File: config.mk
export PLATFORM = asap7
export DESIGN_NAME = ifu_lsu_rd_arbiter
export DESIGN_NICKNAME = d
export VERILOG_FILES = /design/src/rtl/ifu_lsu_rd_arbiter.sv
export SDC_FILE = /design/constraint.sdc
export NUM_CORES = 1
export LEC_CHECK = 0
export BUFFER_PORTS_ARGS = -buffer_cell BUFx2_ASAP7_75t_R
export CORE_AREA = 1 1 12.9 13.1
export CORNER = TC
export DETAILED_ROUTE_END_ITERATION = 10
export DIE_AREA = 0 0 13.9 14.1
export PLACE_DENSITY_LB_ADDON = 0.25
export SKIP_CTS_REPAIR_TIMING = 1
export SLEW_MARGIN = 30
export SYNTH_ARGS = -nofsm -noshare
export SYNTH_HDL_FRONTEND = slang
export SYNTH_SLANG_ARGS = --single-unit
File: constraint.sdc
# times in ps, capacitances in fF
create_clock -name clk -period 350 [get_ports clk]
set_clock_uncertainty 5 [all_clocks]
set_input_delay 70 -clock clk [delete_from_list [all_inputs] [get_ports clk]]
set_output_delay 70 -clock clk [all_outputs]
set_load 0.5 [all_outputs]
File: src/rtl/ifu_lsu_rd_arbiter.sv
// Two-master AXI-lite read arbiter: merges fetch and load/store AR channels onto one
// memory read port and steers in-order R responses back through a 1-bit routing FIFO.
module ifu_lsu_rd_arbiter #(
    parameter int DEPTH = 4
) (
    input  logic        clk,
    input  logic        rst_n,
    input  logic        ifu_arvalid,
    output logic        ifu_arready,
    input  logic [63:0] ifu_araddr,
    output logic        ifu_rvalid,
    input  logic        ifu_rready,
    output logic [1:0]  ifu_rresp,
    output logic [63:0] ifu_rdata,
    input  logic        lsu_arvalid,
    output logic        lsu_arready,
    input  logic [63:0] lsu_araddr,
    output logic        lsu_rvalid,
    input  logic        lsu_rready,
    output logic [1:0]  lsu_rresp,
    output logic [63:0] lsu_rdata,
    output logic        mem_arvalid,
    input  logic        mem_arready,
    output logic [63:0] mem_araddr,
    input  logic        mem_rvalid,
    output logic        mem_rready,
    input  logic [1:0]  mem_rresp,
    input  logic [63:0] mem_rdata
);
    localparam int PW = $clog2(DEPTH);
    localparam int CW = PW + 1;

    logic [DEPTH-1:0] route_r;
    logic [CW-1:0]    wr_ptr_r;
    logic [CW-1:0]    rd_ptr_r;
    logic [CW-1:0]    count_r;
    logic             last_grant_r;
    logic             lock_r;
    logic             lock_src_r;

    logic full_s;
    logic empty_s;
    logic req_ifu_s;
    logic req_lsu_s;
    logic has_grant_s;
    logic grant_s;
    logic head_s;
    logic ar_hs_s;
    logic r_hs_s;

    assign full_s    = (count_r == CW'(DEPTH));
    assign empty_s   = (count_r == {CW{1'b0}});
    assign req_ifu_s = ifu_arvalid & ~full_s;
    assign req_lsu_s = lsu_arvalid & ~full_s;
    assign head_s    = route_r[rd_ptr_r[PW-1:0]];

    // Grant selection: a stalled offer stays locked, otherwise round-robin on ties.
    always_comb begin
        has_grant_s = 1'b0;
        grant_s     = 1'b0;
        if (lock_r) begin
            has_grant_s = 1'b1;
            grant_s     = lock_src_r;
        end else if (req_ifu_s && req_lsu_s) begin
            has_grant_s = 1'b1;
            grant_s     = ~last_grant_r;
        end else if (req_ifu_s) begin
            has_grant_s = 1'b1;
            grant_s     = 1'b0;
        end else if (req_lsu_s) begin
            has_grant_s = 1'b1;
            grant_s     = 1'b1;
        end else begin
            has_grant_s = 1'b0;
            grant_s     = 1'b0;
        end
    end

    assign mem_arvalid = has_grant_s & (grant_s ? lsu_arvalid : ifu_arvalid) & ~full_s;
    assign mem_araddr  = has_grant_s ? (grant_s ? lsu_araddr : ifu_araddr) : 64'd0;
    assign ifu_arready = has_grant_s & ~grant_s & mem_arready & ~full_s;
    assign lsu_arready = has_grant_s &  grant_s & mem_arready & ~full_s;

    assign ifu_rvalid = mem_rvalid & ~empty_s & ~head_s;
    assign lsu_rvalid = mem_rvalid & ~empty_s &  head_s;
    assign mem_rready = ~empty_s & (head_s ? lsu_rready : ifu_rready);
    assign ifu_rresp  = mem_rresp;
    assign lsu_rresp  = mem_rresp;
    assign ifu_rdata  = mem_rdata;
    assign lsu_rdata  = mem_rdata;

    assign ar_hs_s = mem_arvalid & mem_arready;
    assign r_hs_s  = mem_rvalid & mem_rready;

    // Routing FIFO, arbitration history and AR lock state.
    always_ff @(posedge clk or negedge rst_n) begin
        if (!rst_n) begin
            route_r      <= {DEPTH{1'b0}};
            wr_ptr_r     <= {CW{1'b0}};
            rd_ptr_r     <= {CW{1'b0}};
            count_r      <= {CW{1'b0}};
            last_grant_r <= 1'b1;
            lock_r       <= 1'b0;
            lock_src_r   <= 1'b0;
        end else begin
            if (ar_hs_s) begin
                route_r[wr_ptr_r[PW-1:0]] <= grant_s;
                wr_ptr_r                  <= wr_ptr_r + CW'(1);
                last_grant_r              <= grant_s;
                lock_r                    <= 1'b0;
            end else if (mem_arvalid) begin
                // Offer was not taken: pin the grant so address and valid stay stable.
                lock_r     <= 1'b1;
                lock_src_r <= grant_s;
            end
            if (r_hs_s) begin
                rd_ptr_r <= rd_ptr_r + CW'(1);
            end
            case ({ar_hs_s, r_hs_s})
                2'b10:   count_r <= count_r + CW'(1);
                2'b01:   count_r <= count_r - CW'(1);
                default: count_r <= count_r;
            endcase
        end
    end
endmodule

# [Word level (Yosys, flattened, before mapping)]
# Cells that the tools add are included.
[classes] add_sub_neg=4 order_cmp=3 n_eq_ne=3 n_mux=19 bitwise_logic=22 reduce_logical=6
[ops] operator="$mux W64" n=2
[ops] operator="$and A1 B1 Y1" n=16
[ops] operator="$mux W1" n=13
[ops] operator="$add A3 B1 Y3 const B" n=3
[ops] operator="$lt A2 B3 Y1 const B" n=2
[ops] operator="$not A1 Y1" n=6
[ops] operator="$pmux W3 S2" n=1
[ops] operator="$bwmux W4" n=1
[ops] operator="$reduce_bool A2 Y1" n=2
[ops] operator="$eq A3 B3 Y1 const B" n=1
[ops] operator="$logic_not A3 Y1" n=1
[ops] operator="$sub A3 B1 Y3 const B" n=1
[ops] operator="$bmux W1 S2" n=1
[ops] operator="$demux W1 S2" n=1
[ops] operator="$eq A2 B1 Y1 const B" n=1
[ops] operator="$eq A2 B2 Y1 const B" n=1
[ops] operator="$ge A2 B1 Y1 const B" n=1
[ops] operator="$logic_and A1 B1 Y1" n=2
[ops] operator="$reduce_and A2 Y1" n=1
[word_totals] reg_bits=16 in_bits=202 out_inout_bits=202 wordCells=64

# [Depth between registers and ports, before layout]
# Gate-level depths: netlist of run 1.
[depth] depth_word=13 depth_mapped=8 ltp_nobuf=6

# [Least setup slack after synthesis of run 1]
# Ideal clock, no wire load.
[synth_path] path_kind="reg2out" from="reg count_r[0]" to="out mem_araddr[10]" t_arrival_ps=285.8 required_ps=275.0 slack_ps=-10.8 path_stages_with_launch=9 n_path_buf=2 cell_sequence="DFFASRHQNx1 > NAND2x2 > OR2x2 > INVx1 > OR3x1 > NAND2x1 > BUFx3 > BUFx2 > OA21x2"
[synth_between] elab_chain_len=9
[synth_lines] item="start: declaration" line_no="36" rtl="logic [CW-1:0] count_r;"
[synth_lines] item="start signal: assignment" line_no="101" rtl="count_r <= {CW{1'b0}};"
[synth_lines] item="start signal: assignment" line_no="120" rtl="2'b10: count_r <= count_r + CW'(1);"
[synth_lines] item="start signal: assignment" line_no="121" rtl="2'b01: count_r <= count_r - CW'(1);"
[synth_lines] item="$eq A3 B3 Y1 *" line_no="51" rtl="assign full_s = (count_r == CW'(DEPTH));"
[synth_lines] item="$not A1 Y1 *" line_no="53, 54"
[synth_lines] item="$and A1 B1 Y1" line_no="54" rtl="assign req_lsu_s = lsu_arvalid & ~full_s;"
[synth_lines] item="$mux W1" line_no="70" rtl="end else if (req_lsu_s) begin"
[synth_lines] item="$mux W1" line_no="67" rtl="end else if (req_ifu_s) begin"
[synth_lines] item="$mux W1" line_no="64" rtl="end else if (req_ifu_s && req_lsu_s) begin"
[synth_lines] item="$mux W1" line_no="61" rtl="if (lock_r) begin"
[synth_lines] item="$mux W64" line_no="80" rtl="assign mem_araddr = has_grant_s ? (grant_s ? lsu_araddr : ifu_araddr) : 64'd0;"
[synth_lines] item="$mux W64 *" line_no="80"
[synth_lines] item="end: declaration" line_no="24" rtl="output logic [63:0] mem_araddr,"
# Mark *: on every way between the ends. The rest lies on a longest branch, timed or not.

# [Worst setup path after layout of run 1]
[layout_path] from="reg count_r[1]" to="out mem_araddr[10]"
# Same word-level chain as after synthesis.

==> flow_summary.json, run 1 <==
{
  "firstDrtPassIters": 2,
  "cp.required_ps": 275,
  "setup_violations": 66,
  "drv_cap": 0,
  "fmax_ghz": 2.40,
  "vias": 3849,
  "synth_area_um2": 43.1,
  "nets": 741,
  "hpwl_mm": 1.09,
  "p_per_area_nw_per_um2": 20400,
  "seq_area_frac_synth_pct": 12.3,
  "relSlewSlack_pct": 76.0,
  "core_um2": 140,
  "status": "complete, but fails checks",
  "endpoint_kind": "output port",
  "grt_max_degree": 44,
  "cts_sinks": 14,
  "wirelength_mm": 1.33,
  "clk_pin_slew_ps": 19,
  "finalPower_mw": 1.10,
  "worst-path-max-fanout": 22,
  "ys_ff_latch": 14,
  "ir_drop_mv": 5.26,
  "start_util_pct": 30.7,
  "htree_levels": 1,
  "leakagePower_nw": 49.6,
  "drc": 0,
  "diodes": 0,
  "fin_cells": 625,
  "finalCritPeriodShare_pct": 119,
  "slew_violations": 0,
  "drive_above_1_share_pct": 85.8,
  "mostFrequentLayoutCells": "BUFx2, AND2x2, OA21x2",
  "hp-class": "primary input to asynchronous set/reset pin",
  "grt_usage_pct": 7.40,
  "routed_via_density": 6.16,
  "dieArea_um2": 196,
  "arrival_ps": 341,
  "syn_area_per_cell_um2": 0.0974,
  "synthToLayoutAreaGrowth_pct": 25.2,
  "clock_latency_ps": 49,
  "clk_path_buf_depth": 2,
  "cts_buffers": 3,
  "portBuffers": 205,
  "gp_congestion": 0.610,
  "setup_slack_ps": -65.8,
  "rsz0062_at_grt": "yes",
  "num_rows": 44,
  "start_kind": "flop",
  "die_w_um": 13.9,
  "cpMaxStageDelayCell": "DFFASRHQNx1",
  "slowest_delay_ps": 71,
  "drt_iter0_markers": 76,
  "die_h_um": 14.1,
  "final_common_cell": "BUFx2",
  "post_drt_wl_per_cell_um": 2.12,
  "tightest_slew_ps": 76.9,
  "violations": "setup timing",
  "grt_pass1_wl_mm": 1.88,
  "netlist_instances": 442,
  "hold-worst-slack_ps": 17.5,
  "ios": 404,
  "crit_chain": "NAND2x2, OR2x2, BUFx3, INVx2, OR3x1, NAND2x2, BUFx6f, BUFx12f, OA21x2, BUFx3",
  "ys_warn_count": 1,
  "yosysUniqueCellTypes": 27,
  "cts_tree": "done",
  "hold_viol_final": 0,
  "crit_type": "flop to output port",
  "grt_pass1_vias": 3704,
  "grt_overflow": 0,
  "clockRootBuffer": "BUFx4",
  "period_minus_slack_ps": 416,
  "dp_cells": 612,
  "ant_nets": 0
}
[power breakdown]
group | internal, mW | total, mW | switching (mW)
Combinational | 0.601 | 0.962 | 0.361
Clock | 0.0156 | 0.0314 | 0.0158
Sequential | 0.0850 | 0.107 | 0.0224
Total | 0.702 | 1.10 | 0.399
[registers in the layout, indices dropped and copies added, names as in the netlist]
signal	cells
wr_ptr_r	2
count_r	3
route_r	4
lock_r	1
rd_ptr_r	2
lock_src_r	1
last_grant_r	1
[cell families after synthesis]
family          synth area share [%]
xor+xnor                        2.61
other cells                    0.102
buf+inv                         28.3
flops                           12.3
simple gates                    35.8
compound gates                  20.9
[layer usage]
metal	wire, µm	vias up	global-route usage [%]
M5	142	87	3.81
M6	56	0	3.41
M3	511	301	12.8
M1	-	1442	-
M2	445	1783	14.6
M7	0	-	0
M4	170	236	3.48
[stage by stage]
stage	setup slack (ps)	util, %	cell area, µm²	setup TNS [ps]
floorplan	-7.74	-	44.0	-77.4
global placement	-6.63	36.6	51.5	-98.4
detailed placement	-9.00	36.6	51.5	-285
CTS	-61.5	36.9	51.8	-3834
global route	-72.8	38.4	53.9	-4449
finish	-65.8	38.4	53.9	-3955
[cells in the mapped netlist, drive strengths merged]
library cell | count | area share (%)
AND2 | 135 | 29
AND3 | 2 | 0.41
AND4 | 2 | 0.47
AO21 | 5 | 1.0
AO32 | 1 | 0.27
AOI21 | 1 | 0.27
BUF | 154 | 27
DFFASRHQN | 14 | 12
INV | 12 | 1.2
NAND2 | 8 | 1.8
NAND3 | 1 | 0.37
NOR2 | 9 | 1.8
NOR3 | 1 | 0.37
OA21 | 71 | 17
OA211 | 4 | 1.1
OAI21 | 5 | 1.4
OR2 | 3 | 0.61
OR3 | 6 | 1.2
TIEHI | 1 | 0.10
XNOR2 | 7 | 2.6
[critical path, delay by kind of cell, from the launching register on]
family	cells	cell delay, ps
AND/OR/NAND/NOR	4	100
buffers and inverters	5	82
flip-flops	1	71
AO/OA/AOI/OAI	1	27
[path summary, 6_finish.rpt]
path,from,slack (ps),cells after the start,end
hold reg to reg,route_r[2],67,2,route_r[2]
hold / removal,rst_n,18,1,lock_src_r
setup / recovery,count_r[1],-66,10,mem_araddr[10]
max in group asynchronous,rst_n,284,1,last_grant_r
min in group clk,mem_arready,46,3,lock_src_r
setup reg to reg,rd_ptr_r[1],62,8,count_r[2]
[layout make-up]
type	count	area, µm²
fillers	718	86.6
flip-flops and latches	14	5.31
multi-input cells	261	25.8
well taps	88	2.57
inverters	12	0.554
clock buffers	3	0.306
tie cells	14	0.612
repair buffers	233	18.8
Note: power is estimated with default switching activity, not from simulation.
==> run 2: changes to the inputs <==
Clock period 350 ps to 490 ps, I/O delays scaled along.
==> flow_summary.json, run 2 (synthesis gave the netlist of run 1 again) <==
{
  "p_per_area_nw_per_um2": 14000,
  "ios": 404,
  "relSlewSlack_pct": 66.9,
  "cts_tree": "done",
  "num_rows": 44,
  "crit_cells": 8,
  "clock_latency_ps": 48,
  "clk_pin_slew_ps": 17,
  "vias": 3733,
  "portBuffers": 205,
  "htree_levels": 1,
  "critPathBufInv": 2,
  "rrSetupSlack_ps": 180,
  "utilization_pct": 36.5,
  "synthToLayoutAreaGrowth_pct": 19.0,
  "drc": 0,
  "diodes": 0,
  "cpMaxStageDelayCell": "DFFASRHQNx1",
  "die_h_um": 14.1,
  "worst-path-max-fanout": 47,
  "start_kind": "flop",
  "clk_path_buf_depth": 2,
  "post_drt_wl_per_cell_um": 2.04,
  "critPathLaunch": "count_r[0]",
  "ant_nets": 0,
  "firstDrtPassIters": 2,
  "grt_pass1_vias": 3635,
  "crit_type": "flop to output port",
  "start_util_pct": 30.7,
  "leakagePower_nw": 44.7,
  "drv_cap": 0,
  "grt_usage_pct": 7.03,
  "grt_max_degree": 48,
  "grt_overflow": 0,
  "hold_viol_final": 0,
  "largest_reg_flops": 4,
  "timing.rr.end": "route_r[2]",
  "cp.required_ps": 387,
  "fill_cells": 730,
  "setup_violations": 0,
  "core_um2": 140,
  "finalCritPeriodShare_pct": 99.8,
  "drt_iter0_markers": 48,
  "grt_pass1_wl_mm": 1.80,
  "status": "finished clean",
  "top_regs": "route_r x4, count_r x3",
  "ir_drop_mv": 4.83,
  "die_w_um": 13.9,
  "slowest_delay_ps": 77,
  "fmax_ghz": 2.05,
  "routed_via_density": 6.16,
  "dieArea_um2": 196,
  "mostFrequentLayoutCells": "BUFx2, AND2x2, OA21x2",
  "hp-class": "primary input to asynchronous set/reset pin",
  "cts_sinks": 14,
  "final_common_cell": "BUFx2",
  "period_minus_slack_ps": 489,
  "hold-worst-slack_ps": 47.3,
  "regMostFlops": "route_r",
  "gp_congestion": 0.595,
  "drive_above_1_share_pct": 84.7,
  "slew_violations": 0,
  "arrival_ps": 386,
  "crit_chain": "NAND2x2, OR2x2, OA211x2, AO21x2, BUFx6f, AND2x2, OA21x2, BUFx2",
  "clockRootBuffer": "BUFx4",
  "r2r_start": "count_r[0]",
  "nets": 722,
  "hpwl_mm": 1.03,
  "ff2ff_path_depth": 7,
  "tightest_slew_ps": 106,
  "path_delay_family": "compound AO/OA/AOI/OAI gates",
  "cts_buffers": 3,
  "endpoint_kind": "output port",
  "wirelength_mm": 1.24
}
==> run 2: where the power goes <==
part | leakage, nW | internal (mW) | switching (mW)
combinational | 41.8 | 0.375 | 0.238
sequential | 2.57 | 0.0608 | 0.0205
clock | 0.358 | 0.0111 | 0.00983
total | 44.7 | 0.447 | 0.268
==> run 2: worst reg2reg max path, stage delays in order (launching register included) <==
cell and delay [ps]:
DFFASRHQNx1 79, NAND2x2 33, OR2x2 29, OA211x2 31, AOI21x1 12, BUFx4 54, NAND2x1 29, OA21x2 24
==> run 2: layer usage <==
layer,global-route usage [%],wire (µm),vias up
M1,-,-,1404
M7,0,0,-
M4,3.48,173,249
M6,2.26,38,6
M3,11.4,440,266
M2,13.5,402,1720
M5,5.44,180,88
==> run 2: final cells by class <==
type | count | area (µm²) | share of cell area, %
Sequential cell | 14 | 5.31 | 10.4
Inverter | 12 | 0.525 | 1.02
Timing Repair Buffer | 214 | 15.9 | 31.0
Multi-Input combinational cell | 261 | 26.1 | 50.9
Clock buffer | 3 | 0.306 | 0.598
Tie cell | 14 | 0.612 | 1.20
Tap cell | 88 | 2.57 | 5.01
==> run 2: through the flow <==
stage               cell area (µm²)  total power [mW]  TNS [ps]  worst slack (ps)  cells
floorplan                      43.6             0.550         0              98.4    455
global placement               50.1             0.683         0              57.6    600
detailed placement             50.1             0.686         0              53.7    600
CTS                            50.4             0.709         0              3.26    603
global route                   51.2             0.752      -152             -8.20    606
finish                         51.2             0.715         0              1.07    606
==> run 2: how the worst max path moves through the flow <==
stage | endpoint | slack [ps]
6_report | mem_araddr[13] | 1
5_1_grt | mem_araddr[13] | -8
4_1_cts | mem_araddr[47] | 3
3_5_place_dp | mem_araddr[6] | 54
3_3_place_gp | mem_araddr[11] | 58
2_1_floorplan | mem_araddr[10] | 98
==> run 3: changes to the inputs <==
--- a/config.mk
+++ b/config.mk
@@ -7,7 +7,8 @@
 export LEC_CHECK = 0
+export ABC_AREA = 1
 export BUFFER_PORTS_ARGS = -buffer_cell BUFx2_ASAP7_75t_R
-export CORE_AREA = 1 1 12.9 13.1
+export CORE_AREA = 1 1 12.7 12.9
 export CORNER = TC
 export DETAILED_ROUTE_END_ITERATION = 10
-export DIE_AREA = 0 0 13.9 14.1
+export DIE_AREA = 0 0 13.7 13.9
 export PLACE_DENSITY_LB_ADDON = 0.25
==> constraint.sdc (replaced) <==
# times in ps, capacitances in fF
create_clock -name clk -period 490 [get_ports clk]
set_clock_uncertainty 5 [all_clocks]
set_input_delay 122.5 -clock clk [delete_from_list [all_inputs] [get_ports clk]]
set_output_delay 122.5 -clock clk [all_outputs]
set_load 0.5 [all_outputs]
==> flow_summary.json, run 3 <==
{
  "ant_nets": 0,
  "portBuffers": 205,
  "nets": 676,
  "period_minus_slack_ps": 483,
  "finalCritPeriodShare_pct": 98.6,
  "crit_type": "flop to output port",
  "tightest_slew_ps": 116,
  "grt_usage_pct": 8.76,
  "fill_cells": 735,
  "post_drt_wl_per_cell_um": 2.63,
  "rsz0062_at_grt": "no",
  "grt_overflow": 0,
  "multiInputGateArea_um2": 21.9,
  "synth_top_area_share_pct": 34.5,
  "mostFrequentLayoutCells": "BUFx2, OA21x2, NOR2x1",
  "firstDrtPassIters": 4,
  "ys_top_cells_by_area": "OA21x2, BUFx2, DFFASRHQNx1, NOR2x1, NAND2x1",
  "die_h_um": 13.9,
  "crit_chain": "NAND3x1, AOI21x1, INVx2, BUFx10, OA21x2, OA21x2, BUFx2",
  "gp_congestion": 0.639,
  "die_w_um": 13.7,
  "hp-start": "route_r[0]",
  "cp.required_ps": 363,
  "setup_tns_ps": 0,
  "clk_path_buf_depth": 2,
  "yosysTopAreaCell": "OA21x2",
  "wl_m2_um": 433,
  "slowest_delay_ps": 83,
  "start_kind": "flop",
  "synth_area_um2": 39.4,
  "synth_flop_cell": "DFFASRHQNx1",
  "regMostFlops": "route_r",
  "drt_iter0_markers": 54,
  "grt_pass1_wl_mm": 2.07,
  "drc": 0,
  "syn_area_per_cell_um2": 0.0992,
  "netlist_instances": 397,
  "grt_max_degree": 71,
  "cts_tree": "done",
  "slew_violations": 0,
  "synth_common_cells": "BUFx2, OA21x2, NOR2x1",
  "seq_area_frac_synth_pct": 13.5,
  "hpwl_mm": 1.25,
  "clock_latency_ps": 49,
  "leakagePower_nw": 37.1,
  "arrival_ps": 356,
  "wirelength_mm": 1.47,
  "r2r_start": "count_r[2]",
  "async_reset_ff_share_pct": 100,
  "routed_via_density": 6.77,
  "htree_levels": 1,
  "relSlewSlack_pct": 63.8,
  "largest_reg_flops": 4,
  "worst-path-max-fanout": 65,
  "synthToLayoutAreaGrowth_pct": 20.4,
  "endpoint_kind": "output port",
  "vias": 3779,
  "cts_sinks": 14,
  "grt_pass1_vias": 3449,
  "diodes": 0,
  "fmax_ghz": 2.07,
  "core_um2": 135,
  "cpMaxStageDelayCell": "DFFASRHQNx1",
  "ys_ff_latch": 14,
  "dieArea_um2": 190,
  "hold_viol_final": 0,
  "top_regs": "route_r x4, count_r x3",
  "clk_pin_slew_ps": 18,
  "clockRootBuffer": "BUFx4",
  "cpMostUsedCell": "OA21x2",
  "synth.most_common_cell": "BUFx2",
  "finalPower_uw": 693,
  "status": "finished clean",
  "regArea_um2": 5.31,
  "wl_m4_um": 260,
  "p_per_area_nw_per_um2": 14600,
  "critPathLaunch": "count_r[0]",
  "ir_drop_mv": 3.65,
  "setup_violations": 0,
  "num_rows": 43,
  "drive_above_1_share_pct": 76.5,
  "start_util_pct": 29.1,
  "wl_m3_um": 518,
  "yosysUniqueCellTypes": 22,
  "drv_cap": 0,
  "hp-class": "flop to flop",
  "ios": 404,
  "cts_buffers": 3,
  "ys_warn_count": 1,
  "final_common_cell": "BUFx2"
}
## run 3: cell types whose count changed in the layout (fill, tap and decap cells not counted), sizes merged, moves of 7 or more
cell	change
AND2	-133
OA21	+62
NOR2	+10
INV	+9
NAND2	+9
XNOR2	-7
## run 3: final timing paths
kind | end | slack [ps] | cells past startpoint
min in group asynchronous | count_r[1] | 71 | 1
min reg2reg | route_r[0] | 54 | 1
max | mem_araddr[45] | 7 | 7
min | route_r[0] | 54 | 1
max reg2reg | route_r[1] | 127 | 10
max in group asynchronous | last_grant_r | 370 | 1
## run 3: cells by family after synthesis
group           count (synthesis)  share of synthesized area, %
other cells                     1                         0.111
buf+inv                       174                          30.8
flops                          14                          13.5
compound gates                151                          39.8
simple gates                   51                          13.3
xor+xnor                        6                          2.48
## run 3: metrics by stage
stage                     std cells  utilization, %  hold slack (ps)  cell area [µm²]  setup slack (ps)
final                           558            35.0             54.0             47.4              7.00
after global routing            558            35.0             56.4             47.4             0.451
after CTS                       556            34.9             54.3             47.2              19.9
after detailed placement        553            34.6             54.6             46.9              39.8
after global placement          553            34.6             54.8             46.9              43.4
after floorplan                 410               -             50.7             39.9              77.5
## run 3: layer usage
metal / vias to the layer above / part of all wire, % / track usage, %
M1: 1316 / - / -
M2: 1764 / 30 / 15.2
M3: 334 / 35 / 13.6
M4: 282 / 18 / 7.22
M5: 81 / 14 / 6.47
M6: 2 / 3.0 / 2.64
M7: - / 0.27 / 0.211
## run 3: cell type report
cell class	count	share of cell area (%)
flip-flops and latches	14	11.2
inverters	21	2.06
clock buffers	3	0.646
tie cells	14	1.29
repair buffers	212	33.3
well taps	86	5.29
multi-input cells	208	46.2
## run 3: critical path, delay by kind of cell, from the launching register on
family,cells,cell delay (ps)
AND/OR/NAND/NOR,1,43
flip-flops,1,83
buffers and inverters,3,65
AO/OA/AOI/OAI,3,80
## run 3: power breakdown
group / internal, mW / switching [mW] / total [mW] / leakage [nW]
clock network: 0.0111 / 0.0104 / 0.0215 / 0.358
registers: 0.0603 / 0.0221 / 0.0824 / 2.46
logic: 0.339 / 0.250 / 0.589 / 34.3
total: 0.411 / 0.282 / 0.693 / 37.1
